### src/rtl/sobel_window_engine.sv
// Sobel edge engine: captures a 3-row window on computeSobel and returns one saturated gradient pixel.
// Optional SOBEL_EDGE_COUNT_EN adds a saturating count of detected edges on edge_count.
module sobel_window_engine #(
    parameter int PIX_W   = 8,
    parameter int ROW_LEN = 8,
    parameter int THRESH  = 100
) (
    input  logic                                     clk,
    input  logic                                     rst,
    input  logic                                     computeSobel,
    input  logic [2:0][ROW_LEN-1:0][PIX_W-1:0]       window_buffer,
    input  logic [$clog2(ROW_LEN)-1:0]               column,
    output logic                                     getMatrix,
    output logic                                     edge_valid,
    output logic [PIX_W-1:0]                         edge_pixel,
    output logic                                     edge_detected,
`ifdef SOBEL_EDGE_COUNT_EN
    output logic [15:0]                              edge_count,
`endif
    output logic                                     busy
);

    localparam int COL_W = $clog2(ROW_LEN);
    localparam int SUM_W = PIX_W + 2;   // a + 2b + c
    localparam int GRD_W = PIX_W + 3;   // signed difference, also holds |Gx|+|Gy|
    localparam logic [COL_W-1:0] COL_MAX = COL_W'(ROW_LEN - 1);
    localparam logic [GRD_W-1:0] SAT_MAX = GRD_W'({PIX_W{1'b1}});

    typedef enum logic [1:0] {IDLE, GRAD, MAG, DONE} state_t;

    state_t state, state_nxt;

    logic [2:0][ROW_LEN-1:0][PIX_W-1:0] win_q;
    logic [COL_W-1:0]                   col_q;
    logic [COL_W-1:0]                   col_in;
    logic [COL_W-1:0]                   l_idx, r_idx;
    logic signed [GRD_W-1:0]            gx_d, gy_d, gx_q, gy_q;
    logic [GRD_W-1:0]                   abs_x, abs_y, mag;
    logic                               start;

    function automatic logic [SUM_W-1:0] wsum(input logic [PIX_W-1:0] a,
                                              input logic [PIX_W-1:0] b,
                                              input logic [PIX_W-1:0] c);
        return {2'b00, a} + {1'b0, b, 1'b0} + {2'b00, c};
    endfunction

    assign start  = (state == IDLE) && computeSobel;
    assign col_in = (int'(column) >= ROW_LEN) ? COL_MAX : column;

    // NOTE: sequential state uses non-blocking assignments so every register samples pre-edge values.
    always_ff @(posedge clk) begin
        if (rst) state <= IDLE;
        else     state <= state_nxt;
    end

    // NOTE: every combinational output gets a default first, so no path can infer a latch.
    always_comb begin
        state_nxt = state;
        case (state)
            IDLE:    if (computeSobel) state_nxt = GRAD;
            GRAD:    state_nxt = MAG;
            MAG:     state_nxt = DONE;
            DONE:    state_nxt = IDLE;
            default: state_nxt = IDLE;
        endcase
    end

    always_comb begin
        getMatrix = (state == IDLE);
        busy      = !getMatrix;
    end

    // NOTE: the captured window is plain storage qualified by state, so it needs no reset.
    always_ff @(posedge clk) begin
        if (start) begin
            win_q <= window_buffer;
            col_q <= col_in;
        end
    end

    // Edge columns replicate their own pixel instead of wrapping.
    always_comb begin
        l_idx = (col_q == '0)      ? col_q : col_q - 1'b1;
        r_idx = (col_q == COL_MAX) ? col_q : col_q + 1'b1;
        gx_d  = $signed({1'b0, wsum(win_q[2][r_idx], win_q[1][r_idx], win_q[0][r_idx])})
              - $signed({1'b0, wsum(win_q[2][l_idx], win_q[1][l_idx], win_q[0][l_idx])});
        gy_d  = $signed({1'b0, wsum(win_q[0][l_idx], win_q[0][col_q], win_q[0][r_idx])})
              - $signed({1'b0, wsum(win_q[2][l_idx], win_q[2][col_q], win_q[2][r_idx])});
    end

    always_comb begin
        abs_x = gx_q[GRD_W-1] ? $unsigned(-gx_q) : $unsigned(gx_q);
        abs_y = gy_q[GRD_W-1] ? $unsigned(-gy_q) : $unsigned(gy_q);
        mag   = abs_x + abs_y;
    end

    always_ff @(posedge clk) begin
        if (rst) begin
            gx_q          <= '0;
            gy_q          <= '0;
            edge_valid    <= 1'b0;
            edge_pixel    <= '0;
            edge_detected <= 1'b0;
        end else begin
            edge_valid <= (state == MAG);
            if (state == GRAD) begin
                gx_q <= gx_d;
                gy_q <= gy_d;
            end
            if (state == MAG) begin
                edge_pixel    <= (mag > SAT_MAX) ? {PIX_W{1'b1}} : mag[PIX_W-1:0];
                edge_detected <= (int'(mag) >= THRESH);
            end
        end
    end

`ifdef SOBEL_EDGE_COUNT_EN
    always_ff @(posedge clk) begin
        if (rst)
            edge_count <= '0;
        else if (edge_valid && edge_detected && (edge_count != 16'hFFFF))
            edge_count <= edge_count + 16'd1;
    end
`endif

endmodule
### config.mk
export PLATFORM = asap7
export DESIGN_NAME = sobel_window_engine
export DESIGN_NICKNAME = d
export VERILOG_FILES = /design/src/rtl/sobel_window_engine.sv
export SDC_FILE = /design/constraint.sdc
export NUM_CORES = 1
export LEC_CHECK = 0
export BUFFER_PORTS_ARGS = -buffer_cell BUFx2_ASAP7_75t_R
export CAP_MARGIN = 0
export CELL_PAD_IN_SITES_DETAIL_PLACEMENT = 0
export CELL_PAD_IN_SITES_GLOBAL_PLACEMENT = 1
export CORE_ASPECT_RATIO = 1.2
export CORE_MARGIN = 0.75
export CORE_UTILIZATION = 47
export CORNER = BC
export CTS_CLUSTER_DIAMETER = 8
export DETAILED_ROUTE_END_ITERATION = 8
export HOLD_SLACK_MARGIN = 10.0
export PLACE_DENSITY = 0.86
export RECOVER_POWER = 100
export REMOVE_ABC_BUFFERS = 1
export SYNTH_ARGS = -nofsm -noshare
export SYNTH_HDL_FRONTEND = slang
export SYNTH_SLANG_ARGS = --single-unit
### constraint.sdc
# times in ps, capacitances in fF
create_clock -name clk -period 695 [get_ports clk]
set_clock_uncertainty 15 [all_clocks]
set_input_delay 0 -clock clk [delete_from_list [all_inputs] [get_ports clk]]
set_output_delay 0 -clock clk [all_outputs]
set_load 10 [all_outputs]
# --- After elaboration in Yosys (flattened, before gate mapping) ---
# Index checks and enable logic that the tools add are counted.
# W data, S select, Z words.
classes:
  reduce_logical: 4
  n_eq_ne: 5
  addsub: 15
  magnitude_cmp: 5
  mux: 23
ops:
  columns: ["cell", "n"]
  rows:
  - ["$bmux W8 S3", 8]
  - ["$mux W8", 9]
  - ["$add A10 B8 Y10", 4]
  - ["$add A8 B9 Y10", 4]
  - ["$mux W11", 2]
  - ["$neg A11 Y11", 2]
  - ["$sub A10 B10 Y11", 2]
  - ["$lt A3 B4 Y1 const B", 3]
  - ["$add A11 B11 Y11", 1]
  - ["$ge A11 B7 Y1 const B", 1]
  - ["$gt A11 B8 Y1 const B", 1]
  - ["$pmux W2 S4", 1]
  - ["$mux W3", 2]
  - ["$eq A2 B2 Y1 const B", 2]
  - ["$add A3 B1 Y3 const B", 1]
  - ["$eq A3 B3 Y1 const B", 1]
  - ["$logic_not A3 Y1", 1]
  - ["$sub A3 B1 Y3 const B", 1]
  - ["$eq A2 B1 Y1 const B", 1]
  - ["$logic_not A2 Y1", 1]
  - ["$mux W2", 1]
  - ["$ne A2 B2 Y1 const B", 1]
  - ["$logic_and A1 B1 Y1", 1]
  - ["$logic_not A1 Y1", 1]
word_totals:
  output_inout_bits: 12
  word_cells: 83
  inputBits: 198
  ff_bits: 229

# --- Longest topological paths before layout ---
# Gate-level depths: netlist of run 1.
depth:
  depth_word: 7
  ltp_mapped: 26
  depth_no_buf: 22

# --- Worst setup path after synthesis of run 1 ---
# Ideal clock, no wire load.
synth_timing:
  path_kind: "register -> register"
  from: "reg col_q[1]"
  to: "reg gy_q[9]"
  t_required_ps: 664.8
  n_path_buf: 4
  setup_ps: 15.2
  period_less_slack_ps: 630.4
  path_stages_with_launch: 24
  arrival_time_ps: 600.2
  path_slack_ps: 64.6
  path_cell_list: "DFFHQNx1 -> BUFx2 -> NOR2x1 -> OR2x2 -> BUFx2 -> BUFx2 -> BUFx2 -> AO21x1 -> OA21x2 -> NOR2x1 -> FAx1 -> INVx1 -> FAx1 -> FAx1 -> INVx1 -> FAx1 -> MAJx2 -> MAJx2 -> MAJx2 -> MAJx2 -> MAJx2 -> MAJx2 -> XNOR2x2 -> OA211x2"
synth_between:
  elab_chain_cells: 7
  elab_cells_between_ends: 23
  cone_classes: "add/sub: 7; eq/ne: 1; mux: 14; reduce/logical: 1"
synth_lines:
  columns: ["item", "line_no", "rtl"]
  rows:
  - ["from (decl)", "34", "logic [COL_W-1:0] col_q;"]
  - ["from (signal assigned)", "77", "col_q <= col_in;"]
  - ["$sub A3 B1 Y3 or $logic_not A3 Y1 (tied branches)", "83", "l_idx = (col_q == '0) ? col_q : col_q - 1'b1;"]
  - ["$mux W3", "83", null]
  - ["$bmux W8 S3, on equally long branches", "87, 88", null]
  - ["$mux W8, on equally long branches", "87, 88", null]
  - ["$add A8 B9 Y10", "44", "return {2'b00, a} + {1'b0, b, 1'b0} + {2'b00, c};"]
  - ["$add A10 B8 Y10", "44", null]
  - ["$sub A10 B10 Y11 (*)", "88", "- $signed({1'b0, wsum(win_q[2][l_idx], win_q[2][col_q], win_q[2][r_idx])});"]
  - ["to (signal assigned)", "108", "gy_q <= gy_d;"]
  - ["to (decl)", "37", "logic signed [GRD_W-1:0] gx_d, gy_d, gx_q, gy_q;"]
# Mark *: on every way between the ends. The rest lies on a longest branch, timed or not. The select of a mux whose other input is x is not followed.
# A chain may end at the register's enable or synchronous reset.

# --- Worst setup path in the final report of run 1 ---
# Same ends and word-level chain as after synthesis.

==> out/qor.csv, run 1 <==
metric,value,unit
Worst Max-Slew Pin Slew,640,ps
sequential area share after synthesis,29.3,%
asr flop ratio synth,0,%
synthesized flop and latch total,228,
post-CTS setup buffers,0,
Synth area leader,DFFHQNx1,
clock tree root buffer cell,BUFx8,
maximum clock insertion buffer count,3,
drt first-iter violations,556,
Max Slew Vio Count,240,
Worst Path Arrival,715,ps
via/cell ratio,6.96,
Starting Density,47.6,%
hold depth,5,
status,finished with violations,
Clock transition at path regs,17,ps
clock latency on the worst-skew pair,67,ps
Post-Syn Area per Cell,0.119,um2
synth cell count leaders,"436 x AO21x1, 228 x DFFHQNx1, 218 x NOR2x1",
critical path's slowest cell,FAx1,
worst min path class,in -> reg,
CP required,734,ps
Placement Rows,88,
Die Y,25.5,um
die area,550,um2
"Largest stage delay, worst path",111,ps
dpl hpwl,3860,um
num ports,210,
Synth top area share,29.3,%
Die Span X,21.5,um
top-count cell post-synth,AO21x1,
port bufs,209,
Slew headroom,-100,%
Peak Freq,1480,MHz
R2R setup slack,19,ps
R2R cell count,18,
htree depth,1,
max-cap check violation count,3,
Period minus WS final,676,ps
Final Hold Fails,104,
vias in the first global route,18100,
DR vias,21900,
largest net degree at the start of global routing,106,
Peak supply drop,0.0123,V
Tcrit/Tclk final,97.3,%
post-DR wirelength/cell,2.14,um
largest cells by area after synthesis,"DFFHQNx1 29%, AO21x1 17%, NOR2x1 8.4%, FAx1 5.9%, BUFx2 4.9%",
CTS buffer count,15,
Mapped Area,227,um2
crit-path max FO,68,
CP endpoint kind,flip-flop,
cell mode on critical path,MAJx2,
gpl congestion,0.579,
grt ovf,0,
first-pass GRT wire length,8870,um
CTS tree,built,
Sink Count,228,
area grow syn2layout,39.2,%
Routed WL,6740,um
post-layout util,66.2,%
gr usage total,12.3,%
Post-Synthesis Cells,1901,
layout cell share with drive strength beyond 1,55.7,%
Core Area,476,um2
unrepaired setup endpoints after global routing,false,
drt pass-1 iters,5,
Final Hold Slack,-31.4,ps
startpoint class of the critical path,flip-flop,
crit-path cells,INVx3 > BUFx6f > OA21x2 > AO21x1 > OA211x2 > AO21x1 > INVx1 > FAx1 > INVx1 > FAx1 > FAx1 > MAJx2 > MAJx2 > MAJx2 > MAJx2 > MAJx2 > XNOR2x2 > OA211x2,
CTS resizes,0,
Antenna Nets Post-Route,0,
DRC Markers,0,
post-synthesis cell type count,35,
violated checks,"hold timing, capacitance limit, slew limit",
P_leak,194,nW
Tot Pwr,5.61,mW
pwr dens,17800,nW/um2
Crit Path Class,reg -> reg,
Synth Flop Type,DFFHQNx1,
final setup violation count,0,
# nets final,3227,
antenna cells,0,
yosys warns,1,
[routing by layer]
layer	share of wire (%)	wire length (um)	track usage [%]	vias to the layer above
M7	0	0	0	-
M6	0	0	0	0
M5	3.3	220	2.36	0
M4	8.9	600	2.32	212
M3	54	3670	26.7	1502
M2	33	2250	27.9	11700
M1	-	-	-	8448
[through the flow]
step	cells	setup TNS (ps)	setup slack (ps)	cell area, um2
after floorplan	1747	-85349	-441	215
final	3147	0	18.7	315
after detailed placement	2158	0	22.5	239
after CTS	2621	0	22.5	277
after global placement	2158	0	31.5	239
after global routing	3147	0	3.32	315
[layout make-up]
cell class | instances | area [um2]
clock inverters | 7 | 1.97
inverters | 130 | 5.74
repair buffers | 1199 | 88.1
flip-flops and latches | 228 | 66.5
fillers | 2269 | 161
multi-input cells | 1389 | 143
clock buffers | 18 | 4.80
well taps | 176 | 5.13
[critical path, delay by kind of cell, from the launching register on]
kind	cells	cell delay, ps
compound gates	5	109
xor+xnor	1	21
fa+ha+maj	8	322
buf+inv	4	102
flops	1	72
[cells by family after synthesis]
group,synth area share [%]
simple gates,21.1
xor+xnor,3.82
buf+inv,7.50
compound gates,30.8
fa+ha+maj,7.45
flops,29.3
[flip-flops by register name (all words and copies together), names as in the netlist]
register / count
win_q: 192
gx_q: 11
gy_q: 10
edge_pixel: 8
col_q: 3
state: 2
edge_detected: 1
edge_valid: 1
[power by group]
group          leakage (nW)  internal [mW]  total (mW)  switching (mW)
clock                  5.61          0.205       0.408           0.203
combinational           152           2.48        4.42            1.94
sequential             35.8          0.649       0.785           0.136
total                   194           3.34        5.61            2.28
[path summary, 6_finish.rpt]
check	start	to
worst max-delay path	col_q[1]	gy_q[9]
worst min-delay path	window_buffer[102]	win_q[102]
worst max register to register	col_q[1]	gy_q[9]
worst min register to register	edge_pixel[0]	edge_pixel[0]
[what timing repair did]
| action | CTS | global route |
|---|---|---|
| hold buffers | 438 | 526 |
| endpoints found under the setup margin | 0 | 1 |
| hold endpoints to repair | 210 | 210 |
[placed cells by master, fill, tap and decap left out, types with 15 or more instances in the layout]
cell and instances:
BUFx2 1179, AO21x1 436, DFFHQNx1 225, NOR2x1 218, INVx1 127, OA21x2 107
AND2x2 106, OA211x2 80, AND3x1 74, FAx1 66, NAND2x1 50, OR2x2 42
OR3x1 39, XNOR2x2 31, MAJx2 26, XOR2x2 23, AOI21x1 17, BUFx3 15
(Power assumes the default switching activity.)
==> run 2: changes to the inputs <==
CORE_ASPECT_RATIO = unset   (was 1.2)
CORE_UTILIZATION = 40   (was 47)
PLACE_DENSITY = 0.76   (was 0.86)
==> out/qor.csv, run 2 (synthesis gave the netlist of run 1 again) <==
metric,value,unit,change
clock latency on the worst-skew pair,72,ps,+5 ps
first-pass GRT wire length,9030,um,+1.8%
Final Hold Fails,119,,+14%
Die Y,25.3,um,-0.98%
violated checks,"hold timing, capacitance limit, slew limit",,
unrepaired setup endpoints after global routing,false,,
startpoint class of the critical path,flip-flop,,
largest net degree at the start of global routing,112,,+5.7%
post-DR wirelength/cell,2.18,um,+1.7%
die area,640,um2,+16%
port bufs,209,,unchanged
DRC Markers,0,,unchanged
DR vias,22000,,+0.51%
via/cell ratio,6.95,,-0.13%
final setup violation count,0,,unchanged
biggest regs,"win_q x192, gx_q x11, gy_q x10",,
Starting Density,40.6,%,-7.0 points
post-layout util,57.3,%,-8.9 points
layout cell share with drive strength beyond 1,56.0,%,+0.36 points
worst min path class,in -> reg,,
Final Hold Slack,-36.5,ps,-5.12 ps
Post-Place Cell Area,238,um2,about the same
clock tree root buffer cell,BUFx8,,
Period minus WS final,692,ps,+16.0 ps
Placement Rows,87,,-1.1%
Slew headroom,-31.2,%,+69 points
Worst Max-Slew Pin Slew,420,ps,-221 ps
maximum clock insertion buffer count,3,,unchanged
R2R setup slack,3,ps,-16 ps
grt ovf,0,,unchanged
# nets final,3243,,+0.50%
fin cells,3167,,+0.64%
status,finished with violations,,
"commonest non-fill, non-tap cells in the layout","1189 x BUFx2, 436 x AO21x1, 225 x DFFHQNx1",,
Max Slew Vio Count,270,,+13%
CTS resizes,0,,unchanged
Clock transition at path regs,13,ps,-4 ps
num ports,210,,unchanged
Tcrit/Tclk final,99.6,%,+2.3 points
antenna cells,0,,unchanged
CP required,738,ps,+4 ps
Worst Path Arrival,736,ps,+20 ps
CTS tree,built,,
drt pass-1 iters,4,,-1
Crit Path Class,reg -> reg,,
# fillers,2673,,+18%
"most common cell after layout, fill and taps aside",BUFx2,,
gr usage total,10.7,%,-1.6 points
Peak supply drop,0.0133,V,+8.1%
placed cells,2157,,-0.046%
Core Area,558,um2,+17%
"Design Area, Final",320,um2,+1.4%
Largest register FFs,192,,unchanged
max-cap check violation count,3,,unchanged
Final WS setup,2.74,ps,-16.0 ps
P_leak,198,nW,+2.0%
Final TNS setup,0,ps,unchanged
Routed WL,6900,um,+2.4%
CP endpoint kind,flip-flop,,
Peak Freq,1440,MHz,-2.3%
CTS buffer count,21,,+6
Sink Count,228,,unchanged
vias in the first global route,18200,,+0.24%
"Most flops, register",win_q,,
post-place setup slack,28.5,ps,+6.00 ps
Die Span X,25.3,um,+17%
crit-path max FO,82,,+21%
pwr dens,18200,nW/um2,+2.4%
htree depth,1,,unchanged
Tot Pwr,5.83,mW,+3.9%
Antenna Nets Post-Route,0,,unchanged
gpl congestion,0.576,,-0.50%
area grow syn2layout,41.2,%,
dpl hpwl,4020,um,+4.3%
drt first-iter violations,570,,+2.5%
## run 2: cell types whose count changed in the layout (fill, tap and decap cells not counted), moves of 2 or more
cell	previous run	this run
BUFx2	1179	1189
BUFx16f	12	18
BUFx3	15	18
BUFx6f	6	3
BUFx24	0	2
CKINVDCx6p67	2	0
INVx5	0	2
## run 2: what timing repair did
item | 4_1_cts | 5_1_grt
hold buffers | 441 | 530
hold endpoints to repair | 224 | 210
setup endpoints to repair | 0 | 1
setup buffers | 0 | 2
## run 2: worst max-delay path, stage by stage (launching register included)
cell and delay (ps):
DFFHQNx2 68, BUFx6f 30, BUFx2 68, OR2x2 25, OA211x2 25, OR3x1 22, INVx1 7, AO21x1 15
FAx1 31, INVx1 16, FAx1 51, FAx1 86, MAJx2 37, MAJx2 22, MAJx2 21, MAJx2 20
XNOR2x2 20, OA211x2 18
## run 2: cell type report
type | count | area (um2) | area share [%]
clock buffers | 25 | 7.48 | 2.34
repair buffers | 1209 | 88.6 | 27.7
multi-input cells | 1389 | 143 | 44.8
clock inverters | 12 | 3.21 | 1.00
inverters | 130 | 5.74 | 1.80
well taps | 174 | 5.07 | 1.59
flip-flops and latches | 228 | 66.5 | 20.8
## run 2: routing by layer
layer | wire length, um | up-vias | GRT usage (%)
M5 | 218 | 2 | 1.82
M1 | - | 8485 | -
M7 | 0 | - | 0
M4 | 543 | 236 | 1.75
M6 | 0 | 0 | 0
M2 | 2530 | 11900 | 25.7
M3 | 3610 | 1370 | 22.3
## run 2: worst paths after layout
| kind | endpoint | cells past startpoint | from |
|---|---|---|---|
| setup / recovery | gy_q[9] | 17 | col_q[1] |
| hold / removal | win_q[63] | 5 | window_buffer[63] |
| setup reg to reg | gy_q[9] | 17 | col_q[1] |
| hold reg to reg | edge_detected | 1 | edge_detected |
## run 2: power by group
part | total (mW) | internal, mW | switching [mW]
Clock | 0.585 | 0.330 | 0.255
Sequential | 0.786 | 0.650 | 0.136
Combinational | 4.46 | 2.52 | 1.94
Total | 5.83 | 3.50 | 2.34
==> run 3: changes to the inputs <==
CTS_BUF_LIST = BUFx4_ASAP7_75t_R   (was unset)
==> out/qor.csv, run 3 (synthesis gave the netlist of run 1 again) <==
metric,value,unit,change
vias in the first global route,18400,,+1.2%
Peak supply drop,0.0136,V,+2.2%
Clock transition at path regs,14,ps,about the same
unrepaired setup endpoints after global routing,false,,
Tot Pwr,5.67,mW,-2.8%
dpl hpwl,4020,um,unchanged
Routed WL,6750,um,-2.2%
DR vias,22000,,+0.18%
DRT M2 WL,2510,um,-1.0%
clock latency on the worst-skew pair,75,ps,+3 ps
gr usage total,10.9,%,+0.25 points
crit-path max FO,34,,-59%
startpoint class of the critical path,flip-flop,,
port bufs,209,,unchanged
antenna cells,0,,unchanged
Largest register FFs,192,,unchanged
Starting Density,40.6,%,unchanged
top sig layer,M5,,
first-pass GRT wire length,9180,um,+1.6%
M4 WL,543,um,unchanged
Tcrit/Tclk final,96.3,%,-3.3 points
"commonest non-fill, non-tap cells in the layout","1202 x BUFx2, 436 x AO21x1, 225 x DFFHQNx1",,
die area,640,um2,unchanged
violated checks,"hold timing, capacitance limit, slew limit",,
# nets final,3282,,+1.2%
Placement Rows,87,,unchanged
largest net degree at the start of global routing,112,,unchanged
"Most flops, register",win_q,,
Final TNS setup,0,ps,unchanged
Period minus WS final,669,ps,-23.2 ps
grt ovf,0,,unchanged
P_leak,194,nW,-1.9%
CTS tree,built,,
max-cap check violation count,3,,unchanged
clock tree root buffer cell,BUFx4,,
CP endpoint kind,flip-flop,,
Die Y,25.3,um,unchanged
Worst Path Arrival,717,ps,-19 ps
Post-Place Cell Area,238,um2,unchanged
biggest regs,"win_q x192, gx_q x11, gy_q x10",,
Antenna Nets Post-Route,0,,unchanged
Slew headroom,-43.5,%,-12 points
final setup violation count,0,,unchanged
Die Span X,25.3,um,unchanged
CTS resizes,0,,unchanged
Core Area,558,um2,unchanged
maximum clock insertion buffer count,3,,unchanged
worst min path class,in -> reg,,
Final Hold Slack,-39.9,ps,-3.43 ps
routed wl M3,3510,um,-2.6%
Crit Path Class,reg -> reg,,
CTS buffer count,43,,+100%
gpl congestion,0.576,,unchanged
num ports,210,,unchanged
htree depth,2,,+1
drt pass-1 iters,5,,+1
Peak Freq,1490,MHz,+3.5%
CP required,743,ps,+4 ps
status,finished with violations,,
Worst Max-Slew Pin Slew,459,ps,+39.4 ps
post-DR wirelength/cell,2.10,um,-3.8%
via/cell ratio,6.85,,-1.4%
pwr dens,17900,nW/um2,-2.0%
DRC Markers,0,,unchanged
"Design Area, Final",317,um2,-0.88%
layout cell share with drive strength beyond 1,56.8,%,+0.72 points
drt first-iter violations,544,,-4.6%
Final Hold Fails,118,,-0.84%
Sink Count,228,,unchanged
"most common cell after layout, fill and taps aside",BUFx2,,
area grow syn2layout,39.9,%,
Max Slew Vio Count,270,,unchanged
[run 3: changes by cell type in the layout (fill, tap and decap cells not counted), sizes merged]
cell / before / now
INV: 135 / 144
BUF: 1234 / 1282
CKINVDC: 7 / 0
[run 3: worst max-delay path, cell delays in order (launching register included)]
cell	delay (ps)
DFFHQNx3	74
NAND2x1	55
BUFx2	59
AO21x1	24
OA211x2	19
AO21x1	19
INVx1	12
FAx1	30
INVx1	15
FAx1	52
FAx1	79
MAJx2	37
MAJx2	22
MAJx2	21
MAJx2	22
MAJx2	21
MAJx2	20
XNOR2x2	20
OA211x2	18
[run 3: routing by layer]
metal | GRT usage, % | vias to the layer above
M1 | - | 8575
M3 | 22.6 | 1365
M4 | 2.41 | 225
M2 | 25.8 | 11900
M7 | 0 | -
M5 | 2.15 | 0
M6 | 0 | 0
[run 3: path summary, 6_finish.rpt]
kind                           start             to  slack, ps  cells past startpoint
hold / removal    window_buffer[110]     win_q[110]        -40                      5
setup / recovery            col_q[0]        gy_q[9]         26                     18
setup reg to reg            col_q[0]        gy_q[9]         26                     18
hold reg to reg        edge_detected  edge_detected         28                      1
[run 3: final cells by class]
class / count / area (um2)
well taps: 174 / 5.07
multi-input cells: 1389 / 143
clock buffers: 56 / 5.72
fillers: 2731 / 241
inverters: 130 / 5.74
flip-flops and latches: 228 / 66.5
repair buffers: 1226 / 89.9
clock inverters: 14 / 0.875
[run 3: power breakdown]
| group | internal [mW] | leakage (nW) | total, mW | switching (mW) |
|---|---|---|---|---|
| Sequential | 0.649 | 35.8 | 0.785 | 0.136 |
| Clock | 0.197 | 4.78 | 0.397 | 0.200 |
| Combinational | 2.54 | 153 | 4.48 | 1.95 |
| Total | 3.38 | 194 | 5.67 | 2.28 |
[run 3: what timing repair did]
item,CTS,global route
setup endpoints to repair,0,1
setup buffers,0,3
hold buffers,447,540
endpoints found under the hold margin,228,228
[run 3: per-stage QoR]
stage | worst slack (ps) | instances | utilization, %
after floorplan | -441 | 1747 | -
after global placement | 35.2 | 2157 | 42.7
after detailed placement | 28.5 | 2157 | 42.7
after CTS | 29.4 | 2674 | 49.7
after global routing | 8.91 | 3217 | 56.8
final | 25.9 | 3217 | 56.8
